The PDK used here is IHP SG13G2 with a modified .lib file: the timing, capacitance and power values were changed, while the .lef, .gds and wire RC files are unchanged. All results below are for the modified .lib, and differ from what the original PDK gives.

<file path="config.mk">
export PLATFORM = ihp-sg13g2
export DESIGN_NAME = seq_multiplier_nbyn_flat
export DESIGN_NICKNAME = d
export VERILOG_FILES = /design/src/rtl/seq_multiplier_nbyn_pkg.sv /design/src/rtl/seq_multiplier_nbyn_if.sv /design/src/rtl/seq_multiplier_nbyn_ctrl.sv /design/src/rtl/seq_multiplier_nbyn.sv /design/src/flat_wrapper.sv
export SDC_FILE = /design/constraint.sdc
export NUM_CORES = 1
export LEC_CHECK = 0
export BUFFER_PORTS_ARGS = -buffer_cell sg13g2_buf_1
export CORE_MARGIN = 25
export CORE_UTILIZATION = 53
export CTS_BUF_LIST = sg13g2_buf_4
export CTS_CLUSTER_SIZE = 6
export DETAILED_ROUTE_END_ITERATION = 8
export LIB_FILES = /design/modified/sg13g2_stdcell_typ_1p20V_25C.lib
export PLACE_DENSITY = 0.79
export SLEW_MARGIN = 20
export SYNTH_ARGS = -nofsm -noshare
export SYNTH_HDL_FRONTEND = slang
export SYNTH_SLANG_ARGS = --single-unit
</file>
<file path="constraint.sdc">
create_clock -name clk -period 0.9 [get_ports clk]
set_input_delay 0.18 -clock clk [delete_from_list [all_inputs] [get_ports clk]]
set_output_delay 0.18 -clock clk [all_outputs]
set_load 0.1 [all_outputs]
</file>
<file path="src/rtl/seq_multiplier_nbyn_pkg.sv">
// Shared definitions for the sequential N x N shift-add multiplier:
// controller state encoding and the counter-width helper.
package seq_multiplier_nbyn_pkg;

    typedef enum logic [1:0] {
        ST_IDLE = 2'd0,
        ST_RUN  = 2'd1,
        ST_DONE = 2'd2
    } state_t;

    // Bits needed to count 0..value-1, never less than one bit.
    function automatic int clog2(input int unsigned value);
        int result;
        result = 0;
        for (int i = 0; i < 32; i++) begin
            if ((32'd1 << i) < value) begin
                result = i + 1;
            end else begin
                result = result;
            end
        end
        if (result < 1) begin
            result = 1;
        end else begin
            result = result;
        end
        return result;
    endfunction

endpackage

</file>
<file path="src/rtl/seq_multiplier_nbyn_if.sv">
// Operand/result handshake bundle between the operand source (master)
// and the sequential multiplier (slave).
interface seq_multiplier_nbyn_if #(
    parameter int WIDTH = 4
);
    logic                   start;
    logic                   is_signed;
    logic [WIDTH-1:0]       dataa;
    logic [WIDTH-1:0]       datab;
    logic                   busy;
    logic                   done;
    logic [2*WIDTH-1:0]     product;

    modport master (
        output start, is_signed, dataa, datab,
        input  busy, done, product
    );

    modport slave (
        input  start, is_signed, dataa, datab,
        output busy, done, product
    );
endinterface

</file>
<file path="src/rtl/seq_multiplier_nbyn_ctrl.sv">
// Controller for the sequential multiplier: IDLE/RUN/DONE state machine
// and the iteration counter. busy/done are registered; load, shift_en and
// last are decoded strobes that steer the datapath in the top level.
module seq_multiplier_nbyn_ctrl
    import seq_multiplier_nbyn_pkg::*;
#(
    parameter int WIDTH = 4
) (
    input  logic clk,
    input  logic rst_n,
    input  logic start,
    output logic busy,
    output logic done,
    output logic load,
    output logic shift_en,
    output logic last
);

    localparam int CW = clog2(WIDTH);
    localparam logic [CW-1:0] LAST_CNT = CW'(WIDTH - 1);

    state_t         state_r;
    logic [CW-1:0]  cnt_r;
    logic           busy_r;
    logic           done_r;

    // Decode the datapath strobes from the current state and counter.
    always_comb begin
        load     = 1'b0;
        shift_en = 1'b0;
        last     = 1'b0;
        if (state_r == ST_RUN) begin
            shift_en = 1'b1;
            last     = (cnt_r == LAST_CNT);
        end else if ((state_r == ST_IDLE) || (state_r == ST_DONE)) begin
            load = start;
        end else begin
            load     = 1'b0;
            shift_en = 1'b0;
            last     = 1'b0;
        end
    end

    // State machine, iteration counter and registered busy/done flags.
    always_ff @(posedge clk or negedge rst_n) begin
        if (!rst_n) begin
            state_r <= ST_IDLE;
            cnt_r   <= '0;
            busy_r  <= 1'b0;
            done_r  <= 1'b0;
        end else begin
            case (state_r)
                ST_IDLE, ST_DONE: begin
                    done_r <= 1'b0;
                    cnt_r  <= '0;
                    if (start) begin
                        state_r <= ST_RUN;
                        busy_r  <= 1'b1;
                    end else begin
                        state_r <= ST_IDLE;
                        busy_r  <= 1'b0;
                    end
                end
                ST_RUN: begin
                    if (cnt_r == LAST_CNT) begin
                        state_r <= ST_DONE;
                        cnt_r   <= '0;
                        busy_r  <= 1'b0;
                        done_r  <= 1'b1;
                    end else begin
                        state_r <= ST_RUN;
                        cnt_r   <= cnt_r + CW'(1'b1);
                        busy_r  <= 1'b1;
                        done_r  <= 1'b0;
                    end
                end
                default: begin
                    state_r <= ST_IDLE;
                    cnt_r   <= '0;
                    busy_r  <= 1'b0;
                    done_r  <= 1'b0;
                end
            endcase
        end
    end

    assign busy = busy_r;
    assign done = done_r;

endmodule

</file>
<file path="src/rtl/seq_multiplier_nbyn.sv">
// Sequential shift-add multiplier, WIDTH x WIDTH -> 2*WIDTH, one partial
// product per clock. Signed operands are multiplied as magnitudes and the
// sign is applied to the final product. Holds the operand registers, the
// 2*WIDTH+1 bit accumulator and the result register; sequencing lives in
// seq_multiplier_nbyn_ctrl.
module seq_multiplier_nbyn
    import seq_multiplier_nbyn_pkg::*;
#(
    parameter int WIDTH     = 4,
    parameter bit SIGNED_EN = 1'b1
) (
    input  logic                  clk,
    input  logic                  rst_n,
    seq_multiplier_nbyn_if.slave  bus
);

    localparam int PW = 2 * WIDTH;

    // Magnitude of a WIDTH-bit value; the most negative value maps to
    // 2^(WIDTH-1), which still fits as an unsigned WIDTH-bit number.
    function automatic logic [WIDTH-1:0] abs_val(input logic [WIDTH-1:0] v,
                                                 input logic sgn);
        logic [WIDTH-1:0] r;
        if (sgn && v[WIDTH-1]) begin
            r = ~v + WIDTH'(1'b1);
        end else begin
            r = v;
        end
        return r;
    endfunction

    logic               load_s;
    logic               shift_en_s;
    logic               last_s;
    logic               busy_s;
    logic               done_s;

    logic [WIDTH-1:0]   mag_a_s;
    logic [WIDTH-1:0]   mag_b_s;
    logic               neg_s;

    logic [WIDTH-1:0]   mcand_r;
    logic [WIDTH-1:0]   mplier_r;
    logic               neg_r;
    logic [PW:0]        acc_r;
    logic [PW-1:0]      product_r;

    logic [WIDTH:0]     sum_s;
    logic [PW:0]        acc_next_s;
    logic [PW-1:0]      result_s;

    seq_multiplier_nbyn_ctrl #(
        .WIDTH    (WIDTH)
    ) u_ctrl (
        .clk      (clk),
        .rst_n    (rst_n),
        .start    (bus.start),
        .busy     (busy_s),
        .done     (done_s),
        .load     (load_s),
        .shift_en (shift_en_s),
        .last     (last_s)
    );

    if (SIGNED_EN) begin : g_sign
        // Operand conditioning: magnitudes and result sign in signed mode.
        always_comb begin
            mag_a_s = abs_val(bus.dataa, bus.is_signed);
            mag_b_s = abs_val(bus.datab, bus.is_signed);
            neg_s   = bus.is_signed & (bus.dataa[WIDTH-1] ^ bus.datab[WIDTH-1]);
        end
    end else begin : g_nosign
        logic unused_sign_s;
        // Unsigned-only build: operands pass straight through, mode ignored.
        always_comb begin
            mag_a_s       = bus.dataa;
            mag_b_s       = bus.datab;
            neg_s         = 1'b0;
            unused_sign_s = bus.is_signed;
        end
    end

    // One shift-add step: conditionally add the multiplicand into the upper
    // half (keeping the carry), then shift the whole accumulator right.
    always_comb begin
        sum_s = {1'b0, acc_r[PW-1:WIDTH]} + {1'b0, mcand_r};
        if (mplier_r[0]) begin
            acc_next_s = {1'b0, sum_s, acc_r[WIDTH-1:1]};
        end else begin
            acc_next_s = {1'b0, acc_r[PW:1]};
        end
        if (neg_r) begin
            result_s = ~acc_next_s[PW-1:0] + PW'(1'b1);
        end else begin
            result_s = acc_next_s[PW-1:0];
        end
    end

    // Operand capture on accept, accumulate while running, result on last step.
    always_ff @(posedge clk or negedge rst_n) begin
        if (!rst_n) begin
            mcand_r   <= '0;
            mplier_r  <= '0;
            neg_r     <= 1'b0;
            acc_r     <= '0;
            product_r <= '0;
        end else if (load_s) begin
            mcand_r   <= mag_a_s;
            mplier_r  <= mag_b_s;
            neg_r     <= neg_s;
            acc_r     <= '0;
        end else if (shift_en_s) begin
            acc_r    <= acc_next_s;
            mplier_r <= {1'b0, mplier_r[WIDTH-1:1]};
            if (last_s) begin
                product_r <= result_s;
            end else begin
                product_r <= product_r;
            end
        end else begin
            acc_r     <= acc_r;
            product_r <= product_r;
        end
    end

    assign bus.busy    = busy_s;
    assign bus.done    = done_s;
    assign bus.product = product_r;

endmodule

</file>
<file path="src/flat_wrapper.sv">
// flat-port wrapper written by rule: the top's interface ports become plain ports
module seq_multiplier_nbyn_flat import seq_multiplier_nbyn_pkg::*;
#(
    parameter int WIDTH     = 4,
    parameter bit SIGNED_EN = 1'b1
)
  (clk, rst_n, bus_start, bus_is_signed, bus_dataa, bus_datab, bus_busy, bus_done, bus_product);
  seq_multiplier_nbyn_if #(.WIDTH(WIDTH)) bus_i ();
  input  logic clk;
  input  logic rst_n;
  input wire logic [$bits(bus_i.start)-1:0] bus_start;
  input wire logic [$bits(bus_i.is_signed)-1:0] bus_is_signed;
  input wire logic [$bits(bus_i.dataa)-1:0] bus_dataa;
  input wire logic [$bits(bus_i.datab)-1:0] bus_datab;
  output wire logic [$bits(bus_i.busy)-1:0] bus_busy;
  output wire logic [$bits(bus_i.done)-1:0] bus_done;
  output wire logic [$bits(bus_i.product)-1:0] bus_product;
  assign bus_i.start = bus_start;
  assign bus_i.is_signed = bus_is_signed;
  assign bus_i.dataa = bus_dataa;
  assign bus_i.datab = bus_datab;
  assign bus_busy = bus_i.busy;
  assign bus_done = bus_i.done;
  assign bus_product = bus_i.product;
  seq_multiplier_nbyn #(.WIDTH(WIDTH), .SIGNED_EN(SIGNED_EN)) u_core (.clk(clk), .rst_n(rst_n), .bus(bus_i));
endmodule
</file>
<file path="ihp-sg13g2_excerpts/config.mk">
# Excerpt of ihp-sg13g2/config.mk
# A value set with ?= is a default, which the design's own settings replace.
export DONT_USE_CELLS += \
sg13g2_lgcp_1 \
sg13g2_sighold \
sg13g2_slgcp_1 \
sg13g2_dfrbp_2
export MIN_ROUTING_LAYER    ?= Metal2
export MAX_ROUTING_LAYER    ?= Metal5
</file>
<file path="ihp-sg13g2_excerpts/tech.lef">
# Excerpt of ihp-sg13g2/lef/sg13g2_tech.lef
LAYER Metal2
  TYPE ROUTING ;
  DIRECTION VERTICAL ;
  PITCH 0.48 ;
  WIDTH 0.20 ;
END Metal2
LAYER Metal3
  TYPE ROUTING ;
  DIRECTION HORIZONTAL ;
  PITCH 0.42 ;
  WIDTH 0.20 ;
END Metal3
LAYER Metal4
  TYPE ROUTING ;
  DIRECTION VERTICAL ;
  PITCH 0.48 ;
  WIDTH 0.20 ;
END Metal4
LAYER Metal5
  TYPE ROUTING ;
  DIRECTION HORIZONTAL ;
  PITCH 0.42 ;
  WIDTH 0.20 ;
END Metal5
# Excerpt of ihp-sg13g2/lef/sg13g2_stdcell.lef
SITE CoreSite
  CLASS CORE ;
  SIZE 0.48 BY 3.78 ;
END CoreSite
</file>
<file path="ihp-sg13g2_excerpts/setRC.tcl">
# Excerpt of ihp-sg13g2/setRC.tcl
# Resistance in kohm and capacitance in pF, per um of wire. Final timing uses extracted values instead.
set_layer_rc -layer Metal2 -resistance 2.53519E-03 -capacitance 1.69121E-04
set_layer_rc -layer Metal3 -resistance 1.54329E-03 -capacitance 1.82832E-04
set_layer_rc -layer Metal4 -resistance 6.31424E-04 -capacitance 1.66454E-04
set_layer_rc -layer Metal5 -resistance 6.84051E-04 -capacitance 8.57431E-05
set_wire_rc -signal -resistance 2.07259E-03 -capacitance 1.73072E-04
set_wire_rc -clock -resistance 2.48603E-03 -capacitance 1.44812E-04
</file>
<file path="ihp-sg13g2_excerpts/modified/cells.lib">
/* modified .lib: these are not the original PDK's values */
/* An excerpt, not the whole library; the values are the modified ones that the flow read. It holds,
   for a selection of cell families, the type with the most instances after synthesis (run 1). It
   also covers part of the worst setup path after synthesis (run 1). Delay tables are given for some
   arcs of that path, cut to the rows and columns near its slews and loads. Where several tables fit
   an arc's edges, the slowest sets its delay; tables that set no delay on this path are left out.
   The other tables are samples, cut to their first index points. Other cells, attributes and tables
   are omitted. */
/* /design/modified/sg13g2_stdcell_typ_1p20V_25C.lib (modified) */
library (sg13g2_stdcell_typ_1p20V_25C) {
  delay_model : table_lookup;
  capacitive_load_unit (1,pf);
  leakage_power_unit : "1pW";
  time_unit : "1ns";
  voltage_unit : "1V";
  nom_voltage : 1.2;
  power_lut_template (POWER_7x7ds1) {
    variable_1 : input_transition_time;
    variable_2 : total_output_net_capacitance;
  }
  lu_table_template (TIMING_DELAY_7x7ds1) {
    variable_1 : input_net_transition;
    variable_2 : total_output_net_capacitance;
  }
  power_lut_template (passive_POWER_7x1ds1) {
    variable_1 : input_transition_time;
  }
  cell (sg13g2_a22oi_1) {
    area : 10.8486;
    cell_leakage_power : 124.979;
    pin (Y) {
      direction : "output";
      function : "!((A1*A2)+(B1*B2))";
      timing () {
        related_pin : "A2";
        timing_sense : negative_unate;
        timing_type : combinational;
        when : "(A1 * B1)";
        cell_fall (TIMING_DELAY_7x7ds1) {
          index_1 ("0.0186, 0.0966, 0.174");
          index_2 ("0.001, 0.0234, 0.039");
          values ( \
            "0.0503176, 0.149086, 0.215858", \
            "0.0817139, 0.187911, 0.255102", \
            "0.103074, 0.221878, 0.291526" \
          );
        }
      }
    }
    pin (A1) {
      direction : "input";
      capacitance : 0.00328983;
    }
    pin (A2) {
      direction : "input";
      capacitance : 0.00328143;
    }
    pin (B1) {
      direction : "input";
      capacitance : 0.00322014;
    }
    pin (B2) {
      direction : "input";
      capacitance : 0.00319631;
    }
  }
  cell (sg13g2_and2_1) {
    area : 9.072;
    cell_leakage_power : 118.345;
    pin (X) {
      direction : "output";
      function : "(A*B)";
      timing () {
        related_pin : "A";
        timing_sense : positive_unate;
        timing_type : combinational;
        cell_rise (TIMING_DELAY_7x7ds1) {
          index_1 ("0.0186, 0.0966, 0.174");
          index_2 ("0.001, 0.0234, 0.039");
          values ( \
            "0.0364636, 0.0742951, 0.0983318", \
            "0.054168, 0.0925348, 0.11653", \
            "0.065786, 0.104607, 0.128726" \
          );
        }
      }
    }
    pin (A) {
      direction : "input";
      capacitance : 0.00269511;
    }
    pin (B) {
      direction : "input";
      capacitance : 0.00268829;
    }
  }
  cell (sg13g2_buf_2) {
    area : 9.072;
    pin (X) {
      direction : "output";
      function : "A";
      timing () {
        related_pin : "A";
        timing_sense : positive_unate;
        timing_type : combinational;
        cell_rise (TIMING_DELAY_7x7ds1) {
          index_1 ("0.0186, 0.0966");
          index_2 ("0.001, 0.0468");
          values ( \
            "0.0515828, 0.116106", \
            "0.0860277, 0.151545" \
          );
        }
      }
    }
    pin (A) {
      direction : "input";
      capacitance : 0.00364077;
    }
  }
  cell (sg13g2_buf_4) {
    area : 14.5152;
    cell_leakage_power : 242.895;
    pin (X) {
      direction : "output";
      function : "A";
    }
    pin (A) {
      direction : "input";
      capacitance : 0.00514599;
    }
  }
  cell (sg13g2_dfrbpq_1) {
    area : 48.9888;
    cell_leakage_power : 352.256;
    pin (Q) {
      direction : "output";
      function : "IQ";
      timing () {
        related_pin : "CLK";
        timing_sense : non_unate;
        timing_type : rising_edge;
        cell_rise (TIMING_DELAY_7x7ds1) {
          index_1 ("0.0186, 0.0966");
          index_2 ("0.108, 0.18, 0.3");
          values ( \
            "0.360464, 0.517814, 0.779943", \
            "0.390471, 0.547921, 0.810564" \
          );
        }
      }
    }
    pin (CLK) {
      direction : "input";
      capacitance : 0.00282507;
      internal_power () {
        rise_power (passive_POWER_7x1ds1) {
          index_1 ("0.0186, 0.0966");
          values ( \
            "0.01889, 0.0182295" \
          );
        }
      }
    }
    pin (D) {
      direction : "input";
      capacitance : 0.00144801;
    }
    pin (RESET_B) {
      direction : "input";
      capacitance : 0.00518839;
    }
    ff (IQ,IQN) {
      clear : "RESET_B'";
      clocked_on : "CLK";
      next_state : "D";
    }
  }
  cell (sg13g2_inv_1) {
    area : 5.4432;
    cell_leakage_power : 57.3329;
    pin (Y) {
      direction : "output";
      function : "!(A)";
      timing () {
        related_pin : "A";
        timing_sense : negative_unate;
        timing_type : combinational;
        cell_rise (TIMING_DELAY_7x7ds1) {
          index_1 ("0.0186, 0.0966");
          index_2 ("0.001, 0.0234, 0.039");
          values ( \
            "0.0207703, 0.0857459, 0.129418", \
            "0.0402317, 0.128653, 0.174065" \
          );
        }
      }
    }
    pin (A) {
      direction : "input";
      capacitance : 0.00301082;
    }
  }
  cell (sg13g2_mux2_1) {
    area : 18.144;
    cell_leakage_power : 226.632;
    pin (X) {
      direction : "output";
      function : "(!S*A0)+(S*A1)";
      timing () {
        related_pin : "A0";
        timing_sense : positive_unate;
        timing_type : combinational;
        cell_rise (TIMING_DELAY_7x7ds1) {
          index_1 ("0.0186, 0.0966");
          index_2 ("0.001, 0.0234");
          values ( \
            "0.0451022, 0.0854183", \
            "0.0653764, 0.105882" \
          );
        }
      }
      internal_power () {
        related_pin : "S";
        rise_power (POWER_7x7ds1) {
          index_1 ("0.0186, 0.0966, 0.174");
          index_2 ("0.001, 0.0234, 0.039");
          values ( \
            "0.0150674, 0.0156992, 0.0157449", \
            "0.0149158, 0.0155156, 0.0156125", \
            "0.014864, 0.0153463, 0.0154485" \
          );
        }
      }
    }
    pin (A0) {
      direction : "input";
      capacitance : 0.0035313;
    }
    pin (A1) {
      direction : "input";
      capacitance : 0.00366345;
    }
    pin (S) {
      direction : "input";
      capacitance : 0.00641389;
    }
  }
  cell (sg13g2_nand2_1) {
    area : 7.2576;
    cell_leakage_power : 71.4961;
    pin (Y) {
      direction : "output";
      function : "!(A*B)";
    }
    pin (A) {
      direction : "input";
      capacitance : 0.00305909;
    }
    pin (B) {
      direction : "input";
      capacitance : 0.00315681;
    }
  }
  cell (sg13g2_nand2b_1) {
    area : 9.072;
    pin (Y) {
      direction : "output";
      function : "!(!A_N*B)";
      timing () {
        related_pin : "A_N";
        timing_sense : positive_unate;
        timing_type : combinational;
        cell_rise (TIMING_DELAY_7x7ds1) {
          index_1 ("0.174, 0.3294, 0.6408");
          index_2 ("0.001, 0.0234, 0.039");
          values ( \
            "0.0947628, 0.154079, 0.192918", \
            "0.121141, 0.182451, 0.221211", \
            "0.156782, 0.223609, 0.262151" \
          );
        }
      }
    }
    pin (A_N) {
      direction : "input";
      capacitance : 0.00237671;
    }
    pin (B) {
      direction : "input";
      capacitance : 0.00320689;
    }
  }
  cell (sg13g2_nor2_1) {
    area : 7.2576;
    cell_leakage_power : 48.0956;
    pin (Y) {
      direction : "output";
      function : "!(A+B)";
      timing () {
        related_pin : "B";
        timing_sense : negative_unate;
        timing_type : combinational;
        cell_rise (TIMING_DELAY_7x7ds1) {
          index_1 ("0.0186, 0.0966");
          index_2 ("0.0234, 0.039, 0.0648");
          values ( \
            "0.102409, 0.157366, 0.247772", \
            "0.123945, 0.178962, 0.269716" \
          );
        }
      }
    }
    pin (A) {
      direction : "input";
      capacitance : 0.00453061;
    }
    pin (B) {
      direction : "input";
      capacitance : 0.0043494;
    }
  }
  cell (sg13g2_o21ai_1) {
    area : 9.072;
    cell_leakage_power : 96.2464;
    pin (Y) {
      direction : "output";
      function : "!((A1+A2)*B1)";
      timing () {
        related_pin : "A1";
        timing_sense : negative_unate;
        timing_type : combinational;
        cell_rise (TIMING_DELAY_7x7ds1) {
          index_1 ("0.0186, 0.0966");
          index_2 ("0.001, 0.0234, 0.039");
          values ( \
            "0.043447, 0.145358, 0.21514", \
            "0.0619764, 0.166421, 0.236387" \
          );
        }
      }
      internal_power () {
        related_pin : "B1";
        rise_power (POWER_7x7ds1) {
          index_1 ("0.0186, 0.0966");
          index_2 ("0.001, 0.0234");
          values ( \
            "0.00319336, 0.00416174", \
            "0.00290417, 0.00371669" \
          );
        }
      }
    }
    pin (A1) {
      direction : "input";
      capacitance : 0.00387728;
    }
    pin (A2) {
      direction : "input";
      capacitance : 0.00384169;
    }
    pin (B1) {
      direction : "input";
      capacitance : 0.00369107;
    }
  }
  cell (sg13g2_or2_1) {
    area : 9.072;
    cell_leakage_power : 78.1286;
    pin (X) {
      direction : "output";
      function : "(A+B)";
      timing () {
        related_pin : "A";
        timing_sense : positive_unate;
        timing_type : combinational;
        cell_rise (TIMING_DELAY_7x7ds1) {
          index_1 ("0.0186, 0.0966, 0.174");
          index_2 ("0.001, 0.0234");
          values ( \
            "0.032129, 0.0697344", \
            "0.0533123, 0.091216", \
            "0.0669733, 0.105372" \
          );
        }
      }
    }
    pin (A) {
      direction : "input";
      capacitance : 0.00367844;
    }
    pin (B) {
      direction : "input";
      capacitance : 0.00342271;
    }
  }
  cell (sg13g2_xor2_1) {
    area : 14.5152;
    cell_leakage_power : 107.194;
    pin (X) {
      direction : "output";
      function : "(A^B)";
      timing () {
        related_pin : "A";
        timing_sense : non_unate;
        timing_type : combinational;
        cell_rise (TIMING_DELAY_7x7ds1) {
          index_1 ("0.0186, 0.0966");
          index_2 ("0.001, 0.0234");
          values ( \
            "0.0375848, 0.122027", \
            "0.0558973, 0.143211" \
          );
        }
      }
    }
    pin (A) {
      direction : "input";
      capacitance : 0.00695178;
    }
    pin (B) {
      direction : "input";
      capacitance : 0.00621409;
    }
  }
}
</file>
(results with the modified .lib)
Cells and area after synthesis (run 1), for the excerpt's cell types
{"cell_type": "dfrbpq_1", "count": 28, "area_um2": 1371.7}
{"cell_type": "o21ai_1", "count": 24, "area_um2": 217.7}
{"cell_type": "nand2_1", "count": 21, "area_um2": 152.4}
{"cell_type": "nor2_1", "count": 11, "area_um2": 79.8}
{"cell_type": "mux2_1", "count": 9, "area_um2": 163.3}
{"cell_type": "inv_1", "count": 9, "area_um2": 49.0}
{"cell_type": "xor2_1", "count": 8, "area_um2": 116.1}
{"cell_type": "a22oi_1", "count": 7, "area_um2": 75.9}
{"cell_type": "and2_1", "count": 6, "area_um2": 54.4}
{"cell_type": "nand2b_1", "count": 6, "area_um2": 54.4}
{"cell_type": "buf_4", "count": 2, "area_um2": 29.0}
{"cell_type": "or2_1", "count": 2, "area_um2": 18.1}
{"cell_type": "buf_2", "count": 1, "area_um2": 9.1}
{"cell_type": "types not in the excerpt (16)", "count": 43, "area_um2": 482.6}
{"cell_type": "total", "count": 177, "area_um2": 2873.7}

Worst setup path after synthesis (run 1), arc by arc
OpenSTA, ideal clock, no wires.
{"block": "synth_path_start", "path_kind": "register to register", "launch_clk_at_ns": 0.0000}
{"cell_type": "dfrbpq_1", "arc": "CLK->Q", "edges": "rise->rise", "input_slew_ns": 0.0000, "load_cap_pF": 0.1240, "arc_delay_ns": 0.3882, "t_out_ns": 0.3882}
{"cell_type": "nand2b_1", "arc": "A_N->Y", "edges": "rise->rise", "input_slew_ns": 0.4001, "load_cap_pF": 0.0037, "arc_delay_ns": 0.1368, "t_out_ns": 0.5250}
{"cell_type": "buf_2", "arc": "A->X", "edges": "rise->rise", "input_slew_ns": 0.0368, "load_cap_pF": 0.0348, "arc_delay_ns": 0.1075, "t_out_ns": 0.6325}
{"cell_type": "inv_2", "arc": "A->Y", "edges": "rise->fall", "input_slew_ns": 0.0746, "load_cap_pF": 0.0207, "arc_delay_ns": 0.0624, "t_out_ns": 0.6948}
{"cell_type": "nor2_1", "arc": "B->Y", "edges": "fall->rise", "input_slew_ns": 0.0470, "load_cap_pF": 0.0298, "arc_delay_ns": 0.1330, "t_out_ns": 0.8278}
{"cell_type": "a22oi_1", "arc": "A2->Y", "edges": "rise->fall", "input_slew_ns": 0.1582, "load_cap_pF": 0.0030, "arc_delay_ns": 0.1089, "t_out_ns": 0.9366}
{"cell_type": "inv_1", "arc": "A->Y", "edges": "fall->rise", "input_slew_ns": 0.0624, "load_cap_pF": 0.0014, "arc_delay_ns": 0.0332, "t_out_ns": 0.9699}
{"block": "synth_path_end", "arrival_ns": 0.9699, "required_ns": 0.8076, "setup_slack_ns": -0.1623}

(results with the modified .lib)
==> results of run 1 <==
-- metrics by stage --
stage | power, W | cell area, um2 | worst slack, ns | TNS [ns]
2_1_floorplan | 0.00627 | 2880 | 0.00266 | 0
3_3_place_gp | 0.00684 | 3190 | -0.00640 | -0.00640
3_5_place_dp | 0.00691 | 3190 | -0.0620 | -0.125
4_1_cts | 0.00751 | 3350 | -0.00508 | -0.00508
5_1_grt | 0.00781 | 3360 | -0.103 | -0.419
6_report | 0.00752 | 3360 | -0.0533 | -0.144
-- report_power, final --
part / internal, W / total, W / switching (W)
clock: 0.000237 / 0.000511 / 0.000273
combinational: 0.00113 / 0.00262 / 0.00149
sequential: 0.00403 / 0.00439 / 0.000354
-- what timing repair did --
item	4_1_cts	5_1_grt
hold buffers	0	0
gates cloned	0	0
setup buffers	4	2
endpoints found under the hold margin	0	0
pin swaps	4	2
gates resized for setup	8	0
endpoints found under the setup margin	4	5
-- registers in the layout, indices dropped and copies added (netlist names) --
name and cells:
u_core.u_ctrl.cnt_r 2, u_core.u_ctrl.done 1, u_core.bus.product 8, u_core.mplier_r 4, u_core.u_ctrl.state_r 1, u_core.mcand_r 4
u_core.neg_r 1, u_core.acc_r 7
-- area by class of cell --
type | instances | area [um2]
Multi-Input combinational cell | 136 | 1440
Sequential cell | 28 | 1380
Clock buffer | 5 | 72.6
Fill cell | 281 | 1880
Inverter | 10 | 56.2
Timing Repair Buffer | 48 | 392
Clock inverter | 3 | 16.3
-- cells by family (layout without fill, tap and decap cells) --
group	count (synthesis)	after routing
simple gates	76	76
xor+xnor	14	14
mux	9	9
compound gates	37	37
flops	28	28
buf+inv	13	66
-- layer usage --
| metal | GRT usage | vias to the layer above | wire [um] |
|---|---|---|---|
| Metal1 | - | 742 | - |
| Metal3 | 0.0661 | 59 | 2180 |
| Metal4 | 0.00268 | 0 | 327 |
| Metal2 | 0.132 | 635 | 2760 |
| Metal5 | 0 | - | 0 |
-- path summary, 6_finish.rpt --
check	end	cells past startpoint	from	slack, ns
setup / recovery	u_core.bus.product[7]$_DFFE_PN0P_	8	u_core.acc_r[4]$_DFFE_PN0P_	-0.05
hold / removal	u_core.mcand_r[0]$_DFFE_PN0P_	2	bus_dataa[0]	0.14
setup reg to reg	u_core.bus.product[7]$_DFFE_PN0P_	8	u_core.acc_r[4]$_DFFE_PN0P_	-0.05
hold reg to reg	u_core.bus.product[1]$_DFFE_PN0P_	2	u_core.bus.product[1]$_DFFE_PN0P_	0.23
max in group asynchronous	u_core.bus.product[0]$_DFFE_PN0P_	2	rst_n	0.42
min in group asynchronous	u_core.acc_r[6]$_DFFE_PN0P_	1	rst_n	0.27
-- synth_stat cells, drive strengths merged --
cell and number:
a21oi 6, a22oi 7, and2 6, and3 3, and4 2, buf 3, dfrbpq 28, inv 10
mux2 9, nand2 22, nand2b 6, nand3 12, nand3b 1, nand4 4, nor2 11, nor2b 1
nor3 2, nor4 2, o21ai 24, or2 3, or4 1, xnor2 6, xor2 8
-- worst register-to-register path: cells and delay by family, from the launching register on --
kind	cells	stage delay, ns
and+or+nand+nor	3	0.27
DFF	1	0.18
muxes	2	0.18
AOI/OAI and AO/OA	2	0.13
buffers and inverters	1	0.11
==> impl_metrics.yaml, run 1 <==
yosys:
  synthesis.area_um2: 2870
  syn_inst: 177
  muxShareOfSynthArea: 0.0568
  synth_warnings: 1
  syn_area_per_cell_um2: 16.2
  ys_types: 29
  synth-compound-area-share: 0.125
  synth_comb_area_leader: "simple AND/OR/NAND/NOR gates"
  synth.net_count: 189
  yosys-top-cells-area: "dfrbpq_1 (48%), o21ai_1 (7.6%), mux2_1 (5.7%), nand2_1 (5.3%), xor2_1 (4.0%)"
  yosys.area_share.simple: 0.237
  ys_ff_latch: 28
  synthXorXnorAreaFrac: 0.0707
  synth.top_cell.area_share: 0.477
  yosys.area.top_type: "dfrbpq_1"
  ys_seq_area_frac: 0.477
timing:
  period_minus_slack_ns: 0.953
  tightest_slew_ns: 0.206
  fin_hold_ws_ns: 0.145
  fmax_mhz: 1050
  fin_ws_ns: -0.0533
  skew_ns: 0.00820
  finalHoldViolations: 0
  rsz0062_at_grt: "true"
  drv_fanout: 0
  setup_viol: 4
  slew_viol_final: 0
  finalCritPeriodShare: 1.06
  relSlewSlack: 0.918
routing:
  drtPass1Iterations: 4
  wirelength_mm: 5.27
  via_per_inst: 6.24
  via_count: 1436
  ant_nets: 0
  drt_first_iter_violations: 125
  drc: 0
  drt-wirelength-per-cell_um: 22.9
clock_network:
  cts.sinks: 28
  cts_tree: "done"
  cts_inserted_buffers: 5
  h-tree-depth: 2
  clock_latency_ns: 0.19
  cts.clk_slew.worst_paths_ns: 0.05
  cts.path.max_buffers: 2
  root_buffer: "buf_4"
placed_design:
  dp.cells: 216
  numPortBuffers: 21
  place.gp.congestion: 0.513
  post-dp-hpwl_mm: 4.07
floorplanning:
  num_rows: 19
  die-height_um: 124
  taps: 0
  start_util: 0.548
  fp.dieArea_um2: 15300
  core_area_um2: 5240
  die_x_um: 124
  ioPinCount: 22
layout:
  area_delta_synth_final_pct: 16.9
  final_cell_count_no_fill: 230
  final_common_cell: "buf_1"
  num_antenna_cells: 0
  final_nets: 241
  final_cell_mix: "buf_1 (32), o21ai_1 (24), nand2_1 (21), dfrbpq_1 (21), buf_2 (15)"
  final_layout_size_suffix_gt1_frac: 0.170
  post-route-util: 0.641
critical_path:
  crit_required_ns: 1.01
  slowest_delay_ns: 0.18
  crit_slowest_cell: "dfrbpq_2"
  crit_chain: "nand3_1 -> buf_1 -> o21ai_1 -> mux2_1 -> o21ai_1 -> nor4_2 -> mux2_1 -> nand2_2"
  crit_path_start_kind: "flip-flop"
  cp_max_fo: 6
  critPathArrivalTime_ns: 1.06
  cp_top_family: "simple AND/OR/NAND/NOR gates"
  critPathKind: "reg2reg"
  critPathCaptureType: "flip-flop"
  cp_num_buf_inv: 1
grt:
  grt_pass1_vias: 1418
  grtUsageTotal: 0.0481
  overflow: 0
  grt_max_degree: 9
  grt_pass1_wl_mm: 8.47
  antenna_found_initial: 0
job:
  maxCapViolations: 0
pwr:
  powerDensity_nw_per_um2: 2240
  vdd_drop_max_mv: 20.8
  power.leakage_nw: 94.3
run_status:
  failed_checks: "setup timing"
  outcome: "complete, but fails checks"
hold_path:
  hold_path_class: "in2reg"
Note: power is estimated with default switching activity, not from simulation.
==> run 2, diff against run 1 <==
Settings changed: CORE_UTILIZATION 53 to 55, PLACE_DENSITY 0.79 to 0.78.
Clock period 0.9 ns to 1.15 ns, I/O delays scaled along.
(results with the modified .lib)
==> run 2 against run 1 <==
  * The flow now finishes without violations
  * Critical path depth unchanged
  * Clock power decreased by 26%
  * Utilization rose by 0.71 points
  * First-iteration DRC count rose by 54%
  * Die area shrank 2.2%
  * Sequential share of layout area grew 2.3 points
  * Design area decreased by 6.1%
  * Global-route usage up 0.20 points
  * Register-to-register slack improved by 0.17 ns
  * Routed wire length is 3.2% lower
  * Worst setup slack improved by 0.17 ns
  * Critical path type unchanged
  * Highest routed layer is now Metal5
==> impl_metrics.yaml, run 2 (synthesized netlist as in run 1, its figures left out) <==
routing:
  wirelength_mm: 5.10
  ant_nets: 0
  drtPass1Iterations: 4
  metal3WireLength_mm: 2.15
  via_per_inst: 6.58
  drc: 0
  drt_first_iter_violations: 193
  metal2_length_mm: 2.65
  wl_metal4_um: 300
  via_count: 1401
  drt-wirelength-per-cell_um: 23.9
critical_path:
  critPathKind: "reg2reg"
  reg2reg_from: "u_core.mcand_r[2]$_DFFE_PN0P_"
  r2r-end: "u_core.bus.product[7]$_DFFE_PN0P_"
  crit_required_ns: 1.25
  rrSetupSlack_ns: 0.12
  critPathCaptureType: "flip-flop"
  crit_path_start_kind: "flip-flop"
  cp_max_fo: 6
  crit_start: "u_core.mcand_r[2]$_DFFE_PN0P_"
  critPathArrivalTime_ns: 1.13
  reg2regPathDepth: 8
placed_design:
  numPortBuffers: 21
  place.gp.congestion: 0.513
  pre_cts_ws_ns: 0.152
  post-dp-hpwl_mm: 4.15
  dp.cells: 208
layout:
  final_layout_size_suffix_gt1_frac: 0.0563
  largest_reg_flops: 8
  seq_area_um2: 1370
  multi_input_area_um2: 1410
  final_common_cell: "buf_1"
  area_delta_synth_final_pct: 9.79
  num_antenna_cells: 0
  final_cell_count_no_fill: 213
  fillers: 252
  final_nets: 227
  final_cell_mix: "buf_1 (34), dfrbpq_1 (28), o21ai_1 (24)"
floorplanning:
  taps: 0
  core_area_um2: 4870
  start_util: 0.591
  fp.dieArea_um2: 15000
  die-height_um: 122
  ioPinCount: 22
  num_rows: 18
  die_x_um: 122
timing:
  drv_fanout: 0
  fmax_mhz: 972
  tightest_slew_ns: 0.390
  rsz0062_at_grt: "false"
  skew_ns: 0.00298
  setup_viol: 0
  relSlewSlack: 0.845
  finalHoldViolations: 0
  fin_ws_ns: 0.121
  fin_hold_ws_ns: 0.205
  slew_viol_final: 0
  fin_tns_setup_ns: 0
  period_minus_slack_ns: 1.03
  finalCritPeriodShare: 0.895
grt:
  antenna_found_initial: 0
  grt_pass1_wl_mm: 8.42
  grtUsageTotal: 0.0501
  grt_max_degree: 9
  overflow: 0
  grt_pass1_vias: 1396
clock_network:
  post-cts-setup-buffers: 0
  root_buffer: "buf_4"
  clock_latency_ns: 0.18
  cts_hold_buf: 0
  cts_tree: "done"
  h-tree-depth: 2
  cts_resized: 0
  cts_inserted_buffers: 5
  cts.path.max_buffers: 2
  cts.sinks: 28
  cts.clk_slew.worst_paths_ns: 0.05
hold_path:
  whs_path_depth: 2
  hold_start: "bus_dataa[0]"
  hold_path_class: "in2reg"
  hold_path_end: "u_core.mcand_r[0]$_DFFE_PN0P_"
pwr:
  power.leakage_nw: 86.5
  p_int_w: 0.00404
  switching_share: 0.283
  p_switching_w: 0.00160
  pwr-share-seq: 0.600
  power_frac_clock: 0.067
  power_frac_comb: 0.333
  powerDensity_nw_per_um2: 1790
  vdd_drop_max_mv: 11.5
run_status:
  outcome: "completed"
job:
  maxCapViolations: 0
==> run 2: layout make-up <==
type | count | area share
clock buffer | 5 | 0.0230
inverter | 10 | 0.0178
multi-input combinational | 136 | 0.446
sequential | 28 | 0.435
timing repair buffer | 34 | 0.0782
==> run 2: worst max-delay path: stages (launching register included) <==
cell and delay (ns):
dfrbpq_1 0.19, buf_1 0.15, nand2_1 0.12, and3_1 0.07, a21oi_1 0.09, nor4_1 0.05
nor4_1 0.14, mux2_1 0.12, nand2_2 0.02
==> run 2: how the worst max path moves through the flow <==
| stage | endpoint | slack (ns) | depth (start not counted) |
|---|---|---|---|
| 5_1_grt | u_core.bus.product[7]$_DFFE_PN0P_ | 0.04 | 8 |
| 2_1_floorplan | u_core.acc_r[5]$_DFFE_PN0P_ | 0.09 | 6 |
| 6_report | u_core.bus.product[7]$_DFFE_PN0P_ | 0.12 | 8 |
| 4_1_cts | u_core.bus.product[7]$_DFFE_PN0P_ | 0.14 | 8 |
| 3_3_place_gp | u_core.bus.product[7]$_DFFE_PN0P_ | 0.21 | 8 |
| 3_5_place_dp | u_core.bus.product[7]$_DFFE_PN0P_ | 0.15 | 8 |
==> run 2: power groups by stage <==
stage,logic (W),clock network [W],registers (W)
floorplan,0.00110,0,0.00380
global placement,0.00181,0,0.00339
detailed placement,0.00187,0,0.00341
CTS,0.00188,0.000389,0.00338
global route,0.00202,0.000425,0.00342
finish,0.00188,0.000379,0.00338
==> run 2: metal layers <==
layer | global-route usage | share of wire | up-vias
Metal5 | 0 | 0.00020 | -
Metal2 | 0.128 | 0.52 | 622
Metal4 | 0.00193 | 0.059 | 2
Metal1 | - | - | 713
Metal3 | 0.0771 | 0.42 | 64
==> run 2: through the flow <==
stage,utilization,power [W],area (um2)
floorplan,-,0.00489,2870
global placement,0.633,0.00520,3080
detailed placement,0.633,0.00528,3080
CTS,0.648,0.00564,3160
global route,0.648,0.00586,3160
finish,0.648,0.00563,3160
==> run 3, diff against run 2 <==
Settings changed: CTS_CLUSTER_SIZE 6 to unset.
Clock period 1.15 ns to 1.3 ns, I/O delays scaled along.
(results with the modified .lib)
==> run 3 against run 2 <==
  * Routed wire length decreased by 7.0%
  * Clock skew about the same
  * Power down 12%
  * Clock power decreased by 13%
  * Sequential power is 12% lower
  * Design area fell by 0.23%
  * Via count is 4.1% lower
  * Non-clock buffer count fell by 1
  * Combinational power is 13% lower
  * Worst setup slack improved by 0.099 ns
  * Largest cell class unchanged
  * Largest power group unchanged
==> impl_metrics.yaml, run 3 (synthesized netlist as in run 1, its figures left out) <==
run_status:
  outcome: "completed"
floorplanning:
  num_rows: 18
  die-height_um: 122
  die_x_um: 122
  core_area_um2: 4870
  fp.dieArea_um2: 15000
  taps: 0
  start_util: 0.591
  ioPinCount: 22
timing:
  fin_tns_setup_ns: 0
  setup_viol: 0
  skew_ns: 0.00252
  finalCritPeriodShare: 0.831
  tightest_slew_ns: 0.400
  fmax_mhz: 926
  period_minus_slack_ns: 1.08
  slew_viol_final: 0
  relSlewSlack: 0.841
  finalHoldViolations: 0
  rsz0062_at_grt: "false"
  drv_fanout: 0
routing:
  ant_nets: 0
  drt-wirelength-per-cell_um: 22.4
  drtPass1Iterations: 4
  via_per_inst: 6.34
  drt_first_iter_violations: 118
  drc: 0
  wirelength_mm: 4.74
  via_count: 1344
layout:
  num_antenna_cells: 0
  seq_area_um2: 1370
  largest_reg_flops: 8
  multi_input_area_um2: 1410
  post-route-util: 0.647
  final_layout_size_suffix_gt1_frac: 0.0566
  fillers: 251
  final_nets: 226
  final_cell_count_no_fill: 212
  area_delta_synth_final_pct: 9.53
  final_common_cell: "buf_1"
  final_cell_mix: "buf_1 (33), dfrbpq_1 (28), o21ai_1 (24)"
  final_area_um2: 3150
critical_path:
  crit_top_cell: "mux2_1"
  critPathCaptureType: "flip-flop"
  critPathArrivalTime_ns: 1.18
  cp_max_fo: 7
  crit_chain: "buf_1 -> nand2b_1 -> mux2_1 -> xnor2_1 -> a21oi_2 -> nor4_1 -> mux2_1 -> nand2_2"
  crit_path_start_kind: "flip-flop"
  slowest_delay_ns: 0.20
  crit_required_ns: 1.40
  crit_slowest_cell: "dfrbpq_1"
  cp_num_buf_inv: 1
  critPathKind: "reg2reg"
  cp_top_family: "simple AND/OR/NAND/NOR gates"
grt:
  grt_pass1_vias: 1278
  overflow: 0
  grt_max_degree: 9
  grtUsageTotal: 0.0465
  grt_pass1_wl_mm: 7.80
  antenna_found_initial: 0
pwr:
  power.leakage_nw: 87.5
  powerDensity_nw_per_um2: 1570
  vdd_drop_max_mv: 13.9
clock_network:
  cts.sinks: 28
  post-cts-setup-buffers: 0
  cts.clk_slew.worst_paths_ns: 0.04
  cts_resized: 0
  cts_tree: "done"
  root_buffer: "buf_4"
  cts.path.max_buffers: 2
  h-tree-depth: 2
  clock_latency_ns: 0.19
  cts_inserted_buffers: 5
  cts_hold_buf: 0
job:
  maxCapViolations: 0
placed_design:
  numPortBuffers: 21
  dp.cells: 207
  post-dp-hpwl_mm: 3.97
  place.gp.congestion: 0.506
  dpl-instance-area_um2: 3080
hold_path:
  hold_path_class: "reg2reg"
==> run 3: changes by cell type in the layout (fill, tap and decap cells not counted), sizes merged <==
| cell | change |
|---|---|
| buf | -1 |
==> run 3: through the flow <==
stage	setup slack, ns	power, W	hold slack [ns]
after floorplan	0.238	0.00433	0.198
after detailed placement	0.239	0.00465	0.208
final	0.220	0.00495	0.218
after CTS	0.232	0.00496	0.218
after global routing	0.158	0.00515	0.230
after global placement	0.287	0.00460	0.207
==> run 3: metal layers <==
layer,up-vias,wire [um],track usage
Metal4,0,233,0.00161
Metal1,713,-,-
Metal2,584,2420,0.118
Metal3,47,2090,0.0722
Metal5,-,0,0
==> run 3: final cells by class <==
type | instances | share of cell area
flip-flops and latches | 28 | 0.436
repair buffers | 33 | 0.0761
multi-input cells | 136 | 0.447
inverters | 10 | 0.0179
clock buffers | 5 | 0.0231
==> run 3: where the power goes <==
group | internal (W) | switching (W) | total [W]
Combinational | 0.000653 | 0.000977 | 0.00163
Clock | 0.000154 | 0.000176 | 0.000330
Sequential | 0.00276 | 0.000225 | 0.00299
==> run 3: worst paths after layout <==
| kind | from | to | slack [ns] | cells after the start |
|---|---|---|---|---|
| worst max register to register | u_core.mplier_r[0]$_DFFE_PN0P_ | u_core.bus.product[7]$_DFFE_PN0P_ | 0.22 | 8 |
| worst max-delay path | u_core.mplier_r[0]$_DFFE_PN0P_ | u_core.bus.product[7]$_DFFE_PN0P_ | 0.22 | 8 |
| max in group asynchronous | rst_n | u_core.mplier_r[0]$_DFFE_PN0P_ | 0.69 | 2 |
| worst min-delay path | u_core.u_ctrl.cnt_r[0]$_DFF_PN0_ | u_core.u_ctrl.cnt_r[0]$_DFF_PN0_ | 0.22 | 1 |
| min in group asynchronous | rst_n | u_core.u_ctrl.cnt_r[0]$_DFF_PN0_ | 0.35 | 1 |
| worst min register to register | u_core.u_ctrl.cnt_r[0]$_DFF_PN0_ | u_core.u_ctrl.cnt_r[0]$_DFF_PN0_ | 0.22 | 1 |
